===== config.mk =====
export PLATFORM = ihp-sg13g2
export DESIGN_NAME = sram_march_tester_flat
export DESIGN_NICKNAME = d
export VERILOG_FILES = /design/src/rtl/sram_march_tester_pkg.sv /design/src/rtl/sram_march_tester_if.sv /design/src/rtl/sram_march_tester_req_port.sv /design/src/rtl/sram_march_tester.sv /design/src/flat_wrapper.sv
export SDC_FILE = /design/constraint.sdc
export NUM_CORES = 1
export LEC_CHECK = 0
export ABC_CLOCK_PERIOD_IN_PS = 1500
export BUFFER_PORTS_ARGS = -buffer_cell sg13g2_buf_4
export CAP_MARGIN = 20
export CORE_UTILIZATION = 50
export DETAILED_ROUTE_END_ITERATION = 7
export HOLD_SLACK_MARGIN = 0.12
export PLACE_DENSITY = 0.75
export SLEW_MARGIN = 20
export SYNTH_ARGS = -nofsm -noshare
export SYNTH_HDL_FRONTEND = slang
export SYNTH_SLANG_ARGS = --single-unit

===== constraint.sdc =====
create_clock -name clk -period 1.5 [get_ports clk]
set_input_delay 0.225 -clock clk [delete_from_list [all_inputs] [get_ports clk]]
set_output_delay 0.225 -clock clk [all_outputs]
set_load 0.1 [all_outputs]

===== src/rtl/sram_march_tester_pkg.sv =====
// rtl/sram_march_tester_pkg.sv - shared types, phase codes and data pattern for the march tester
package sram_test_pkg;

  localparam int DEF_ADDR_W = 18;
  localparam int DEF_DATA_W = 16;

  localparam logic [1:0] PH_WR  = 2'd0;
  localparam logic [1:0] PH_RD  = 2'd1;
  localparam logic [1:0] PH_WRN = 2'd2;
  localparam logic [1:0] PH_RDN = 2'd3;

  typedef enum logic [2:0] {IDLE, ISSUE, HOLD, WAIT, CHECK, NEXT, FINISH} state_t;

  // Callers narrow the result to their data width, which also truncates the address.
  function automatic logic [63:0] pattern(input logic [63:0] a, input logic [63:0] seed);
    return a ^ seed;
  endfunction

endpackage


===== src/rtl/sram_march_tester_if.sv =====
// rtl/sram_march_tester_if.sv - request/response port between a tester and the SRAM controller
interface sram_march_tester_if #(
  parameter int ADDR_W = 18,
  parameter int DATA_W = 16
);
  logic              mem;
  logic              rw;
  logic [ADDR_W-1:0] addr;
  logic [DATA_W-1:0] data_f2s;
  logic              ready;
  logic [DATA_W-1:0] data_s2f;

  modport master (output mem, rw, addr, data_f2s, input ready, data_s2f);
  modport slave  (input mem, rw, addr, data_f2s, output ready, data_s2f);
endinterface


===== src/rtl/sram_march_tester_req_port.sv =====
// rtl/sram_march_tester_req_port.sv - one-access-at-a-time handshake engine for SRAM masters
module sram_req_port
  import sram_test_pkg::*;
#(
  parameter int ADDR_W = DEF_ADDR_W,
  parameter int DATA_W = DEF_DATA_W
) (
  input  logic              clk,
  input  logic              reset,
  input  logic              req,
  input  logic              req_rw,
  input  logic [ADDR_W-1:0] req_addr,
  input  logic [DATA_W-1:0] req_wdata,
  output logic              accepted,
  output logic              rdata_valid,
  output logic [DATA_W-1:0] rdata,
  sram_march_tester_if.master bus
);

  state_t            state, state_nxt;
  logic              mem_q;
  logic              rw_q;
  logic [ADDR_W-1:0] addr_q;
  logic [DATA_W-1:0] data_q;

  // mem follows the previous cycle's ready, so the strobe never depends combinationally on ready.
  always_ff @(posedge clk or negedge reset) begin
    if (!reset) begin
      state  <= IDLE;
      mem_q  <= 1'b0;
      rw_q   <= 1'b1;
      addr_q <= '0;
      data_q <= '0;
    end else begin
      state <= state_nxt;
      case (state)
        IDLE: begin
          mem_q <= 1'b0;
          if (req) begin
            rw_q   <= req_rw;
            addr_q <= req_addr;
            data_q <= req_rw ? '0 : req_wdata;
          end
        end
        ISSUE:   mem_q <= accepted ? 1'b0 : bus.ready;
        default: mem_q <= 1'b0;
      endcase
    end
  end

  always_comb begin
    state_nxt   = state;
    accepted    = 1'b0;
    rdata_valid = 1'b0;
    case (state)
      IDLE:  if (req) state_nxt = ISSUE;
      ISSUE: if (mem_q && bus.ready) begin
        accepted  = 1'b1;
        state_nxt = HOLD;
      end
      HOLD:  state_nxt = WAIT;
      WAIT:  if (bus.ready) begin
        rdata_valid = 1'b1;
        state_nxt   = IDLE;
      end
      default: state_nxt = IDLE;
    endcase
  end

  assign bus.mem      = mem_q;
  assign bus.rw       = rw_q;
  assign bus.addr     = addr_q;
  assign bus.data_f2s = data_q;
  assign rdata        = bus.data_s2f;

endmodule


===== src/rtl/sram_march_tester.sv =====
// rtl/sram_march_tester.sv - four-phase march sequencer that checks an SRAM through its controller
module sram_march_tester
  import sram_test_pkg::*;
#(
  parameter int                ADDR_W    = DEF_ADDR_W,
  parameter int                DATA_W    = DEF_DATA_W,
  parameter logic [ADDR_W-1:0] LAST_ADDR = 18'h3FFFF,
  parameter logic [DATA_W-1:0] SEED      = 16'hA5C3
) (
  input  logic              clk,
  input  logic              reset,
  input  logic              start,
  output logic              busy,
  output logic              done,
  output logic              pass,
  output logic [ADDR_W-1:0] err_addr,
  output logic [DATA_W-1:0] err_data,
  output logic [7:0]        err_count,
  sram_march_tester_if.master bus
);

  state_t            state, state_nxt;
  logic [1:0]        phase;
  logic [ADDR_W-1:0] cur_addr;
  logic              accepted, rdata_valid;
  logic [DATA_W-1:0] rdata, pat, expected;
  logic              is_read, descending, at_end;

  assign is_read    = (phase == PH_RD) || (phase == PH_RDN);
  assign descending = (phase == PH_WRN) || (phase == PH_RDN);
  assign at_end     = descending ? (cur_addr == '0) : (cur_addr == LAST_ADDR);
  assign pat        = DATA_W'(pattern(64'(cur_addr), 64'(SEED)));
  assign expected   = descending ? ~pat : pat;

  sram_req_port #(.ADDR_W(ADDR_W), .DATA_W(DATA_W)) u_port (
    .clk         (clk),
    .reset       (reset),
    .req         (state == ISSUE),
    .req_rw      (is_read),
    .req_addr    (cur_addr),
    .req_wdata   (expected),
    .accepted    (accepted),
    .rdata_valid (rdata_valid),
    .rdata       (rdata),
    .bus         (bus)
  );

  always_ff @(posedge clk or negedge reset) begin
    if (!reset) state <= IDLE;
    else        state <= state_nxt;
  end

  always_comb begin
    state_nxt = state;
    case (state)
      IDLE:    if (start) state_nxt = ISSUE;
      ISSUE:   if (accepted) state_nxt = HOLD;
      HOLD:    state_nxt = WAIT;
      WAIT:    if (rdata_valid) state_nxt = is_read ? CHECK : NEXT;
      CHECK:   state_nxt = NEXT;
      NEXT:    state_nxt = (at_end && phase == PH_RDN) ? FINISH : ISSUE;
      FINISH:  state_nxt = IDLE;
      default: state_nxt = IDLE;
    endcase
  end

  always_ff @(posedge clk or negedge reset) begin
    if (!reset) begin
      phase     <= PH_WR;
      cur_addr  <= '0;
      busy      <= 1'b0;
      done      <= 1'b0;
      pass      <= 1'b0;
      err_addr  <= '0;
      err_data  <= '0;
      err_count <= '0;
    end else begin
      case (state)
        IDLE: if (start) begin
          phase     <= PH_WR;
          cur_addr  <= '0;
          busy      <= 1'b1;
          done      <= 1'b0;
          pass      <= 1'b0;
          err_addr  <= '0;
          err_data  <= '0;
          err_count <= '0;
        end
        CHECK: if (rdata != expected) begin
          if (err_count != 8'hFF) err_count <= err_count + 8'd1;
          if (err_count == 8'd0) begin
            err_addr <= cur_addr;
            err_data <= rdata;
          end
        end
        NEXT: begin
          // Phase ends clamp the address so it never wraps past 0 or LAST_ADDR.
          if (at_end) begin
            if (phase != PH_RDN) begin
              phase    <= phase + 2'd1;
              cur_addr <= (phase == PH_WR) ? '0 : LAST_ADDR;
            end
          end else begin
            cur_addr <= descending ? cur_addr - 1'b1 : cur_addr + 1'b1;
          end
        end
        FINISH: begin
          busy <= 1'b0;
          done <= 1'b1;
          pass <= (err_count == 8'd0);
        end
        default: ;
      endcase
    end
  end

endmodule


===== src/flat_wrapper.sv =====
// flat-port wrapper written by rule: the top's interface ports become plain ports
module sram_march_tester_flat import sram_test_pkg::*;
#(
  parameter int                ADDR_W    = DEF_ADDR_W,
  parameter int                DATA_W    = DEF_DATA_W,
  parameter logic [ADDR_W-1:0] LAST_ADDR = 18'h3FFFF,
  parameter logic [DATA_W-1:0] SEED      = 16'hA5C3
)
  (clk, reset, start, busy, done, pass, err_addr, err_data, err_count, bus_mem, bus_rw, bus_addr, bus_data_f2s, bus_ready, bus_data_s2f);
  sram_march_tester_if #(.ADDR_W(ADDR_W), .DATA_W(DATA_W)) bus_i ();
  input  logic clk;
  input  logic reset;
  input  logic start;
  output logic busy;
  output logic done;
  output logic pass;
  output logic [ADDR_W-1:0] err_addr;
  output logic [DATA_W-1:0] err_data;
  output logic [7:0] err_count;
  output wire logic [$bits(bus_i.mem)-1:0] bus_mem;
  output wire logic [$bits(bus_i.rw)-1:0] bus_rw;
  output wire logic [$bits(bus_i.addr)-1:0] bus_addr;
  output wire logic [$bits(bus_i.data_f2s)-1:0] bus_data_f2s;
  input wire logic [$bits(bus_i.ready)-1:0] bus_ready;
  input wire logic [$bits(bus_i.data_s2f)-1:0] bus_data_s2f;
  assign bus_mem = bus_i.mem;
  assign bus_rw = bus_i.rw;
  assign bus_addr = bus_i.addr;
  assign bus_data_f2s = bus_i.data_f2s;
  assign bus_i.ready = bus_ready;
  assign bus_i.data_s2f = bus_data_s2f;
  sram_march_tester #(.ADDR_W(ADDR_W), .DATA_W(DATA_W), .LAST_ADDR(LAST_ADDR), .SEED(SEED)) u_core (.clk(clk), .reset(reset), .start(start), .busy(busy), .done(done), .pass(pass), .err_addr(err_addr), .err_data(err_data), .err_count(err_count), .bus(bus_i));
endmodule

==> results of run 1 <==
-- sequential cells by signal, summed over array words and instances (netlist names) --
| name | flops |
|---|---|
| u_core.phase | 2 |
| u_core.pass | 1 |
| u_core.u_port.state | 2 |
| u_core.err_data | 16 |
| u_core.u_port.bus.data_f2s | 16 |
| u_core.state | 3 |
| u_core.err_count | 8 |
| u_core.u_port.bus.rw | 1 |
| u_core.u_port.bus.mem | 1 |
| u_core.busy | 1 |
| u_core.err_addr | 18 |
| u_core.u_port.bus.addr | 18 |
| u_core.cur_addr | 18 |
| u_core.done | 1 |
-- worst reg2reg max path: stages, from the launching register on --
cell	delay [ns]
dfrbpq_1	0.19
buf_2	0.10
xnor2_1	0.14
nor2_1	0.13
a22oi_1	0.13
or3_1	0.19
o21ai_1	0.09
buf_2	0.15
buf_16	0.11
buf_16	0.08
buf_16	0.07
nand2_2	0.05
o21ai_1	0.06
-- stage by stage --
step / setup WS (ns) / total power, W / setup TNS, ns / std cells / area, µm²
after global routing: -0.2548 / 0.01264 / -9.143 / 943 / 14770
after detailed placement: -0.1090 / 0.009159 / -2.635 / 852 / 12540
after CTS: -0.002331 / 0.01188 / -0.002331 / 928 / 14010
final: -0.1361 / 0.01220 / -3.202 / 943 / 14770
after floorplan: 0.005181 / 0.007956 / 0 / 668 / 10600
after global placement: -0.07024 / 0.009053 / -1.429 / 852 / 12540
-- cells in the final DEF, fill, tap and decap left out, types with 14 or more instances in the layout --
master         Yosys  final
dlygate4sd3_1      0     17
dfrbpq_1         106     88
nor3_1            27     25
nand2_1          112     79
inv_1             20     26
o21ai_1          110    110
buf_16             0     27
nor2_1            35     33
buf_1             31    148
a21oi_1           20     18
a22oi_1           14     14
buf_2             18     24
nand2_2            0     33
a21o_1            22     22
xor2_1            16     16
buf_4              5    103
dfrbpq_2           0     18
-- final cells by class --
class	count	area share [%]
Inverter	20	0.7370
Sequential cell	106	35.38
Timing Repair Buffer	305	25.44
Clock inverter	6	0.2211
Clock buffer	26	5.515
Multi-Input combinational cell	480	32.71
-- power groups by stage --
stage	clock network, W	logic, W	registers, W
6_report	0.00257	0.00445	0.00518
3_5_place_dp	0	0.00395	0.00521
2_1_floorplan	0	0.00170	0.00625
3_3_place_gp	0	0.00387	0.00518
5_1_grt	0.00270	0.00471	0.00524
4_1_cts	0.00258	0.00411	0.00519
-- logic make-up (layout without fill, tap and decap cells) --
| kind of cell | after synthesis | in the layout | share of synthesized area [%] |
|---|---|---|---|
| buffers and inverters | 82 | 357 | 7.182 |
| AND/OR/NAND/NOR | 273 | 273 | 22.34 |
| AO/OA/AOI/OAI | 166 | 166 | 15.25 |
| XOR/XNOR | 29 | 29 | 3.986 |
| multiplexers | 12 | 12 | 2.062 |
| flip-flops | 106 | 106 | 49.18 |
-- layer usage --
layer,track usage [%],vias to the layer above
Metal1,-,2906
Metal2,27.01,2872
Metal3,16.20,253
Metal4,0.3567,12
Metal5,0,-
-- cells in the mapped netlist (all sizes together) --
cell type | n | area share [%]
nand4 | 9 | 0.93
or2 | 4 | 0.34
or3 | 2 | 0.24
a21oi | 20 | 1.7
nor2b | 13 | 1.1
nand3b | 4 | 0.48
mux2 | 12 | 2.1
nor3 | 27 | 2.3
xor2 | 16 | 2.2
buf | 62 | 6.2
xnor2 | 13 | 1.8
a22oi | 14 | 1.4
nand3 | 12 | 1.0
nor2 | 39 | 2.8
and2 | 14 | 1.2
inv | 20 | 1.0
a21o | 22 | 2.6
and3 | 3 | 0.36
and4 | 6 | 0.82
o21ai | 110 | 9.5
dfrbpq | 106 | 49
nand2b | 13 | 1.1
nand2 | 112 | 7.7
nor4 | 15 | 1.9
-- worst max-delay path by stage --
stage	slack, ns	end	cells after the start	from
after floorplan	0.005	u_core.err_count[3]$_DFFE_PN0P_	10	u_core.err_count[0]$_DFFE_PN0P_
after global routing	-0.25	u_core.err_addr[0]$_DFFE_PN0P_	12	u_core.cur_addr[1]$_DFFE_PN0P_
after detailed placement	-0.11	u_core.err_data[1]$_DFFE_PN0P_	9	u_core.cur_addr[14]$_DFFE_PN0P_
final	-0.14	u_core.err_addr[0]$_DFFE_PN0P_	12	u_core.cur_addr[1]$_DFFE_PN0P_
after CTS	-0.002	u_core.err_data[11]$_DFFE_PN0P_	10	u_core.cur_addr[11]$_DFFE_PN0P_
after global placement	-0.07	u_core.cur_addr[10]$_DFFE_PN0P_	9	u_core.cur_addr[4]$_DFFE_PN0P_
-- repair_timing --
item / CTS / global route
hold endpoints to repair: 17 / 0
setup endpoints to repair: 53 / 61
gates resized for setup: 28 / 89
setup buffers: 27 / 20
pin swaps: 19 / 33
hold buffers: 17 / 0
==> summary.txt, run 1 <==
Boundary Pins: 101
Period utilization: 109.1%
Yosys cell types: 29
Num CTS Buffers: 17
Violated checks: fanout limit, setup timing
Die area: 32520 µm²
Net Sw Power: 0.004185 W
Critical path class: reg -> reg
Core ar.: 20820 µm²
Number of nets in the layout: 950
H-tree depth: 4
# DRC: 0
DR WL Metal3: 11640 µm
Final setup margin: -0.1361 ns
Fin Clk Skew: 0.01187 ns
N_diodes: 0
Post-Syn Instances: 668
FF+latch area: 5225 µm²
CP dominant cell by count: buf_16
Metal2 Routed Length: 14010 µm
Switching share of power: 34.31%
Wire length per cell: 29.15 µm
Final setup viols: 40
Max incr delay on CP: 0.19 ns
Vias in the first global route: 5805
Clk network pwr share: 21.0%
Clock-pin slew on the worst setup and hold paths: 0.03 ns
Critical Path End Type: register
Pwr per Cell Area: 825.9 nW/µm²
Max Used Layer: Metal5
Max-fanout violation count: 1
Worst skew pair latency: 0.30 ns
Clock Root Buffer: buf_8
Slowest cell on the critical path: dfrbpq_1
Max_cap viols: 0
Total track usage: 10.57%
Gp weighted congestion: 0.5305
Crit Path Max Fanout: 8
Fmax: 0.6112 GHz
Gr ovfl total: 0
Synth warn: 1
Crit-path leading delay family: buffers and inverters
Worst hold slack: 0.1666 ns
Buf/Inv on CP: 5
Hold Vio Cnt, Final: 0
1st-pass router iterations: 5
Worst-path cell chain: buf_2 -> xnor2_1 -> nor2_1 -> a22oi_1 -> or3_1 -> o21ai_1 -> buf_2 -> buf_16 -> buf_16 -> buf_16 -> nand2_2 -> o21ai_1
Die Span Y: 180.3 µm
Leakage power: 512.5 nW
TAP cells: 0
Status: finished with violations
Slew @ Worst Pin: 0.2342 ns
Layout Area Growth over Synthesis: 39.88%
Flop-to-flop setup slack: -0.14 ns
Area of the multi-input gates: 4832 µm²
Syn_area_per_cell: 15.81 µm²
CTS tree: built
Part of the power in combinational logic: 36.5%
Clock Sinks: 106
RSZ-0062 raised after global routing: yes
Starting Density: 50.71%
Dpl hpwl: 18710 µm
Cell internal pwr: 0.008014 W
Metal4 wire length: 1738 µm
FF+latch count, synth: 106
Reg2reg end: u_core.err_addr[0]$_DFFE_PN0P_
Worst r2r path cells: 12
Cell row count: 38
Largest net degree at the start of global routing: 17
WP data required: 1.66 ns
Initial antenna violation count: 0
Routed Antenna Nets: 0
Sequential area share after synthesis: 49.18%
Flop pwr share: 42.5%
CTS Buffer Depth: 2
VDD IR max: 0.01980 V
DR iter-0 viols: 479
Vias/cell: 6.408
Fin util: 70.94%
Wirelength, routed: 27490 µm
Port buffer count: 100
FF-to-FF Start: u_core.cur_addr[1]$_DFFE_PN0P_
Startpoint types: register
Syn_nets: 688
Final Max Slew Viols: 0
First-pass GRT wire length: 39820 µm
Fillers: 911
Max-slew headroom: 90.66%
Share of layout cells above drive strength 1: 25.24%
CP Data Arrival Time: 1.80 ns
Die span in x: 180.3 µm
Hold WC Path Type: in -> async
Post-layout min period: 1.636 ns
Mapped Area: 10560 µm²
Via count: 6043
(Power assumes the default switching activity.)
==> run 2: changes to the inputs <==
CORE_UTILIZATION = 40   (was 50)
PLACE_DENSITY = 0.62   (was 0.75)
==> run 2 against run 1 <==
  * Sequential power about the same
  * Clock skew is 0.0034 ns lower
  * Critical path depth is 1 lower
  * Combinational power shrank 3%
  * Utilization decreased by 14 points
  * Cell count is 2.3% lower
  * Non-clock buffer count shrank 13
  * Largest cell class unchanged
  * Sequential share of layout area rose by 0.60 points
  * First-iteration DRC count shrank 3.8%
  * Power is 2.1% lower
  * Clock power is 5% lower
  * The flow still finishes with violations (fanout limit, setup timing)
==> summary.txt, run 2 (same netlist as run 1, synthesis figures left out) <==
Status: finished with violations
Violated checks: fanout limit, setup timing
Placed cell count: 860 (+0.94%)
Final setup margin: -0.06786 ns (+0.06822 ns)
Core ar.: 25680 µm² (+23%)
Crit Path Max Fanout: 8 (unchanged)
Commonest non-fill, non-tap cells in the layout: buf_1 (129), o21ai_1 (110), buf_4 (102)
Die area: 39000 µm² (+20%)
Pwr per Cell Area: 822.6 nW/µm² (-0.40%)
Gp weighted congestion: 0.5006 (-5.6%)
Share of layout cells above drive strength 1: 24.10% (-1.1 points)
DP Worst Slack: -0.1302 ns (-0.02117 ns)
Number of nets in the layout: 937 (-1.4%)
Port buffer count: 100 (unchanged)
Max-fanout violation count: 1 (unchanged)
Total track usage: 8.607% (-2.0 points)
Most common cell after layout, fill and taps aside: buf_1
Die Span Y: 197.5 µm (+9.5%)
Crit-path leading delay family: buffers and inverters
Routed Antenna Nets: 0 (unchanged)
VDD IR max: 0.01392 V (-30%)
Clock Sinks: 106 (unchanged)
TAP cells: 0 (unchanged)
Max-slew headroom: 90.42% (-0.24 points)
Die span in x: 197.5 µm (+9.5%)
Max incr delay on CP: 0.21 ns (+0.02 ns)
Slowest cell on the critical path: dfrbpq_2
Boundary Pins: 101 (unchanged)
Vias/cell: 6.190 (-3.4%)
Cell row count: 42 (+11%)
Num CTS Buffers: 17 (unchanged)
H-tree depth: 4 (unchanged)
Starting Density: 41.12% (-9.6 points)
Fmax: 0.6378 GHz (+4.4%)
DR iter-0 viols: 461 (-3.8%)
Gr ovfl total: 0 (unchanged)
Fillers: 1381 (+52%)
WP data required: 1.67 ns (about the same)
Vias in the first global route: 5627 (-3.1%)
Worst hold slack: 0.1410 ns (-0.02563 ns)
Period utilization: 104.5% (-4.5 points)
Hold Vio Cnt, Final: 0 (unchanged)
Wire length per cell: 27.53 µm (-5.6%)
Wirelength, routed: 25350 µm (-7.8%)
Metal2 Routed Length: 12220 µm (-13%)
RSZ-0062 raised after global routing: yes
N_diodes: 0 (unchanged)
CTS tree: built
CP Data Arrival Time: 1.74 ns (-0.06 ns)
Clock-pin slew on the worst setup and hold paths: 0.03 ns (about the same)
Dpl hpwl: 19500 µm (+4.2%)
1st-pass router iterations: 4 (-1)
Slew @ Worst Pin: 0.2402 ns (+0.005985 ns)
CTS Buffer Depth: 2 (unchanged)
Clock Root Buffer: buf_8
Via count: 5701 (-5.7%)
Post-layout min period: 1.568 ns (-0.06822 ns)
Startpoint types: register
First-pass GRT wire length: 38350 µm (-3.7%)
Fin Clk Skew: 0.008427 ns (-0.003447 ns)
Final Non-Filler Cells: 921 (-2.3%)
Layout Area Growth over Synthesis: 37.44%
Hold WC Path Type: in -> reg
Final setup viols: 29 (-28%)
Leakage power: 814.9 nW (+59%)
Worst-path cell chain: buf_1 -> xor2_1 -> and4_1 -> a22oi_1 -> or3_1 -> o21ai_1 -> buf_8 -> buf_16 -> buf_8 -> nand2_2 -> o21ai_1
Final Max Slew Viols: 0 (unchanged)
DR WL Metal3: 11780 µm (+1.2%)
Worst skew pair latency: 0.30 ns (about the same)
Metal4 wire length: 1311 µm (-25%)
Initial antenna violation count: 0 (unchanged)
Max_cap viols: 0 (unchanged)
Critical Path End Type: register
# DRC: 0 (unchanged)
Largest net degree at the start of global routing: 17 (unchanged)
Critical path class: reg -> reg
Buf/Inv on CP: 4 (-1)
run 2: changes by cell type in the layout (fill, tap and decap cells not counted), moves of 3 or more:
cell,before,now
buf_1,148,129
buf_8,12,9
nand2_1,79,86
nand2_2,33,26
nor4_1,6,9
nor4_2,9,6
run 2: through the flow:
stage | setup TNS, ns | util [%] | area [µm²] | power, W
after floorplan | 0 | - | 10600 | 0.007956
after detailed placement | -3.201 | 49.29 | 12660 | 0.009229
after global placement | -0.01552 | 49.29 | 12660 | 0.009157
final | -0.7816 | 56.51 | 14510 | 0.01194
after CTS | -0.005913 | 53.95 | 13850 | 0.01179
after global routing | -4.952 | 56.51 | 14510 | 0.01244
run 2: tightest hold or removal path, delay by kind of cell:
family / cells / cell delay, ns
AND/OR/NAND/NOR: 2 / 0.12
buffers and inverters: 1 / 0.06
run 2: timing repair:
item	in CTS	in global routing
cloned	0	0
resized for setup	19	72
setup buffers	12	13
endpoints found under the hold margin	16	0
pin swaps	7	31
hold buffers	16	0
setup endpoints to repair	55	62
run 2: report_power, final:
group / internal (W) / switching, W
logic: 0.00153 / 0.00279
clock network: 0.00161 / 0.000826
registers: 0.00477 / 0.000417
run 2: path summary, 6_finish.rpt:
kind / from / endpoint / slack (ns) / cells after the start
worst max register to register: u_core.cur_addr[11]$_DFFE_PN0P_ / u_core.err_data[14]$_DFFE_PN0P_ / -0.07 / 11
max in group asynchronous: reset / u_core.err_addr[10]$_DFFE_PN0P_ / 0.90 / 3
worst min register to register: u_core.err_addr[11]$_DFFE_PN0P_ / u_core.err_addr[11]$_DFFE_PN0P_ / 0.29 / 2
worst max-delay path: u_core.cur_addr[11]$_DFFE_PN0P_ / u_core.err_data[14]$_DFFE_PN0P_ / -0.07 / 11
min in group asynchronous: reset / u_core.u_port.bus.data_f2s[8]$_DFFE_PN0P_ / 0.25 / 2
worst min-delay path: bus_ready / u_core.u_port.bus.mem$_DFF_PN0_ / 0.14 / 3
run 2: metal layers:
metal / vias up / GRT usage (%) / share of wire, %
Metal1: 2866 / - / -
Metal4: 6 / 0.09094 / 5.2
Metal3: 237 / 14.52 / 46
Metal5: - / 0 / 0.16
Metal2: 2592 / 20.39 / 48
run 2: cell type report:
| cell class | count | area, µm² | area share, % |
|---|---|---|---|
| inverters | 20 | 108.9 | 0.7501 |
| multi-input cells | 480 | 4763 | 32.82 |
| repair buffers | 292 | 3638 | 25.07 |
| flip-flops and latches | 106 | 5222 | 35.98 |
| clock buffers | 17 | 749.3 | 5.163 |
| clock inverters | 6 | 32.66 | 0.2250 |
==> run 3: changes to the inputs <==
SETUP_SLACK_MARGIN = 0.1   (was not set)
==> run 3 against run 2 <==
  * The flow still finishes with violations (fanout limit, setup timing)
  * Via count grew 0.96%
  * Cell count rose by 3.0%
  * Non-clock buffer count increased by 19
  * Critical path depth fell by 1
  * Register-to-register slack got worse by 0.05 ns
  * Critical path type unchanged
  * Largest cell class unchanged
  * Highest routed layer is now Metal4
==> summary.txt, run 3 (same netlist as run 1, synthesis figures left out) <==
Global Route Metal2 Usage: 20.93% (+0.53 points)
Num CTS Buffers: 17 (unchanged)
Gp weighted congestion: 0.5348 (+6.8%)
Die span in x: 197.5 µm (unchanged)
Final Max Slew Viols: 0 (unchanged)
Worst r2r path cells: 10 (-1)
Layout Area Growth over Synthesis: 40.26%
Boundary Pins: 101 (unchanged)
# DRC: 0 (unchanged)
Max-slew headroom: 90.51% (about the same)
DR iter-0 viols: 406 (-12%)
Starting Density: 41.12% (unchanged)
Fmax: 0.6181 GHz (-3.1%)
Flop-to-flop setup slack: -0.12 ns (-0.05 ns)
Initial antenna violation count: 0 (unchanged)
Slowest cell on the critical path: and4_1
Port buffer count: 100 (unchanged)
CP dominant cell by count: o21ai_1
Max_cap viols: 0 (unchanged)
Hold WC Path Type: in -> async
N_diodes: 0 (unchanged)
Vias/cell: 6.065 (-2.0%)
Worst hold slack: 0.1538 ns (+0.01283 ns)
Clock Sinks: 106 (unchanged)
Fin util: 57.67% (+1.2 points)
Via count: 5756 (+0.96%)
First-pass GRT wire length: 38900 µm (+1.4%)
Vias in the first global route: 5773 (+2.6%)
Violated checks: fanout limit, setup timing
Post-layout min period: 1.618 ns (+0.05001 ns)
H-tree depth: 4 (unchanged)
Number of nets in the layout: 956 (+2.0%)
Share of layout cells above drive strength 1: 26.77% (+2.7 points)
Critical Path End Type: register
Most common cell after layout, fill and taps aside: buf_1
Buf/Inv on CP: 3 (-1)
CTS Buffer Depth: 2 (unchanged)
Grt peak-use layer: Metal2
Final setup margin: -0.1179 ns (-0.05001 ns)
GR Util Metal4: 0.2387% (+0.15 points)
Cell row count: 42 (unchanged)
Leakage power: 801.2 nW (-1.7%)
Worst-path cell chain: buf_2 -> nor4_2 -> and4_1 -> a22oi_1 -> o21ai_1 -> buf_4 -> buf_8 -> nor2_2 -> o21ai_1 -> o21ai_1
Largest net degree at the start of global routing: 17 (unchanged)
Slew @ Worst Pin: 0.2380 ns (-0.002154 ns)
Worst skew pair latency: 0.31 ns (about the same)
Hold Vio Cnt, Final: 0 (unchanged)
Die area: 39000 µm² (unchanged)
Placed cell area: 12690 µm² (+0.29%)
Wire length per cell: 27.61 µm (+0.30%)
Crit-path leading delay family: compound AO/OA/AOI/OAI gates
Clock-pin slew on the worst setup and hold paths: 0.03 ns (about the same)
Post-route cell area: 14810 µm² (+2.0%)
Status: finished with violations
Period utilization: 107.9% (+3.3 points)
Max incr delay on CP: 0.22 ns (about the same)
Routed Antenna Nets: 0 (unchanged)
Core ar.: 25680 µm² (unchanged)
WP data required: 1.67 ns (about the same)
CTS tree: built
Final setup viols: 42 (+45%)
Die Span Y: 197.5 µm (unchanged)
Reg2reg end: u_core.cur_addr[12]$_DFFE_PN0P_
VDD IR max: 0.02873 V (+110%)
Clock Root Buffer: buf_8
GR Util Metal3: 14.41% (-0.11 points)
Dpl hpwl: 19040 µm (-2.4%)
1st-pass router iterations: 5 (+1)
RSZ-0062 raised after global routing: yes
TAP cells: 0 (unchanged)
Fin Clk Skew: 0.01391 ns (+0.005483 ns)
FF-to-FF Start: u_core.cur_addr[11]$_DFFE_PN0P_
Pwr per Cell Area: 822.5 nW/µm² (about the same)
Total track usage: 8.725% (+0.12 points)
CP Data Arrival Time: 1.79 ns (+0.05 ns)
Gr ovfl total: 0 (unchanged)
Crit Path Max Fanout: 4 (-4)
Wirelength, routed: 26200 µm (+3.3%)
Startpoint types: register
Critical path class: reg -> reg
Commonest non-fill, non-tap cells in the layout: buf_1 (146), o21ai_1 (110), buf_4 (106)
Max-fanout violation count: 1 (unchanged)
Fillers: 1360 (-1.5%)
run 3: repair_timing:
action                                  4_1_cts  5_1_grt
pin swaps                                    18       48
gates resized for setup                      64       57
setup buffers                                15       19
hold buffers                                 16        0
endpoints found under the hold margin        16        0
endpoints found under the setup margin       71       73
run 3: power breakdown:
group          internal [W]  switching, W
registers           0.00477      0.000418
clock network       0.00168      0.000866
logic               0.00161       0.00284
run 3: worst reg2reg max path, stage by stage (launching register included):
cell	delay, ns
dfrbpq_2	0.20
buf_2	0.10
nor4_2	0.16
and4_1	0.22
a22oi_1	0.15
o21ai_1	0.17
buf_4	0.16
buf_8	0.08
nor2_2	0.02
o21ai_1	0.13
o21ai_1	0.09
run 3: area by class of cell:
type | count | area, µm² | share of cell area [%]
clock inverters | 6 | 32.66 | 0.2205
inverters | 20 | 108.9 | 0.7350
flip-flops and latches | 106 | 5227 | 35.29
multi-input cells | 480 | 4861 | 32.82
clock buffers | 26 | 814.7 | 5.500
repair buffers | 311 | 3767 | 25.43
run 3: per-layer routing:
| layer | wire length [µm] | vias to the layer above |
|---|---|---|
| Metal5 | 0 | - |
| Metal3 | 12000 | 188 |
| Metal1 | - | 2911 |
| Metal4 | 1169 | 0 |
| Metal2 | 13030 | 2657 |
run 3: worst max-delay path by stage:
stage,cells after the start,slack (ns),start,to
after floorplan,10,0.01,u_core.err_count[1]$_DFFE_PN0P_,u_core.err_count[3]$_DFFE_PN0P_
after global placement,9,-0.09,u_core.cur_addr[4]$_DFFE_PN0P_,u_core.err_data[15]$_DFFE_PN0P_
after detailed placement,9,-0.10,u_core.cur_addr[5]$_DFFE_PN0P_,u_core.err_data[5]$_DFFE_PN0P_
after CTS,9,0.03,u_core.cur_addr[5]$_DFFE_PN0P_,u_core.err_data[11]$_DFFE_PN0P_
after global routing,9,-0.14,u_core.cur_addr[7]$_DFFE_PN0P_,u_core.cur_addr[12]$_DFFE_PN0P_
final,10,-0.12,u_core.cur_addr[11]$_DFFE_PN0P_,u_core.cur_addr[12]$_DFFE_PN0P_
run 3: stage by stage:
stage	std cells	setup slack (ns)	setup TNS (ns)	power, W
2_1_floorplan	668	0.01042	0	0.007991
3_3_place_gp	867	-0.08605	-2.111	0.009199
3_5_place_dp	867	-0.1002	-2.793	0.009254
4_1_cts	930	0.03417	0	0.01201
5_1_grt	949	-0.1389	-4.022	0.01268
6_report	949	-0.1179	-1.368	0.01218
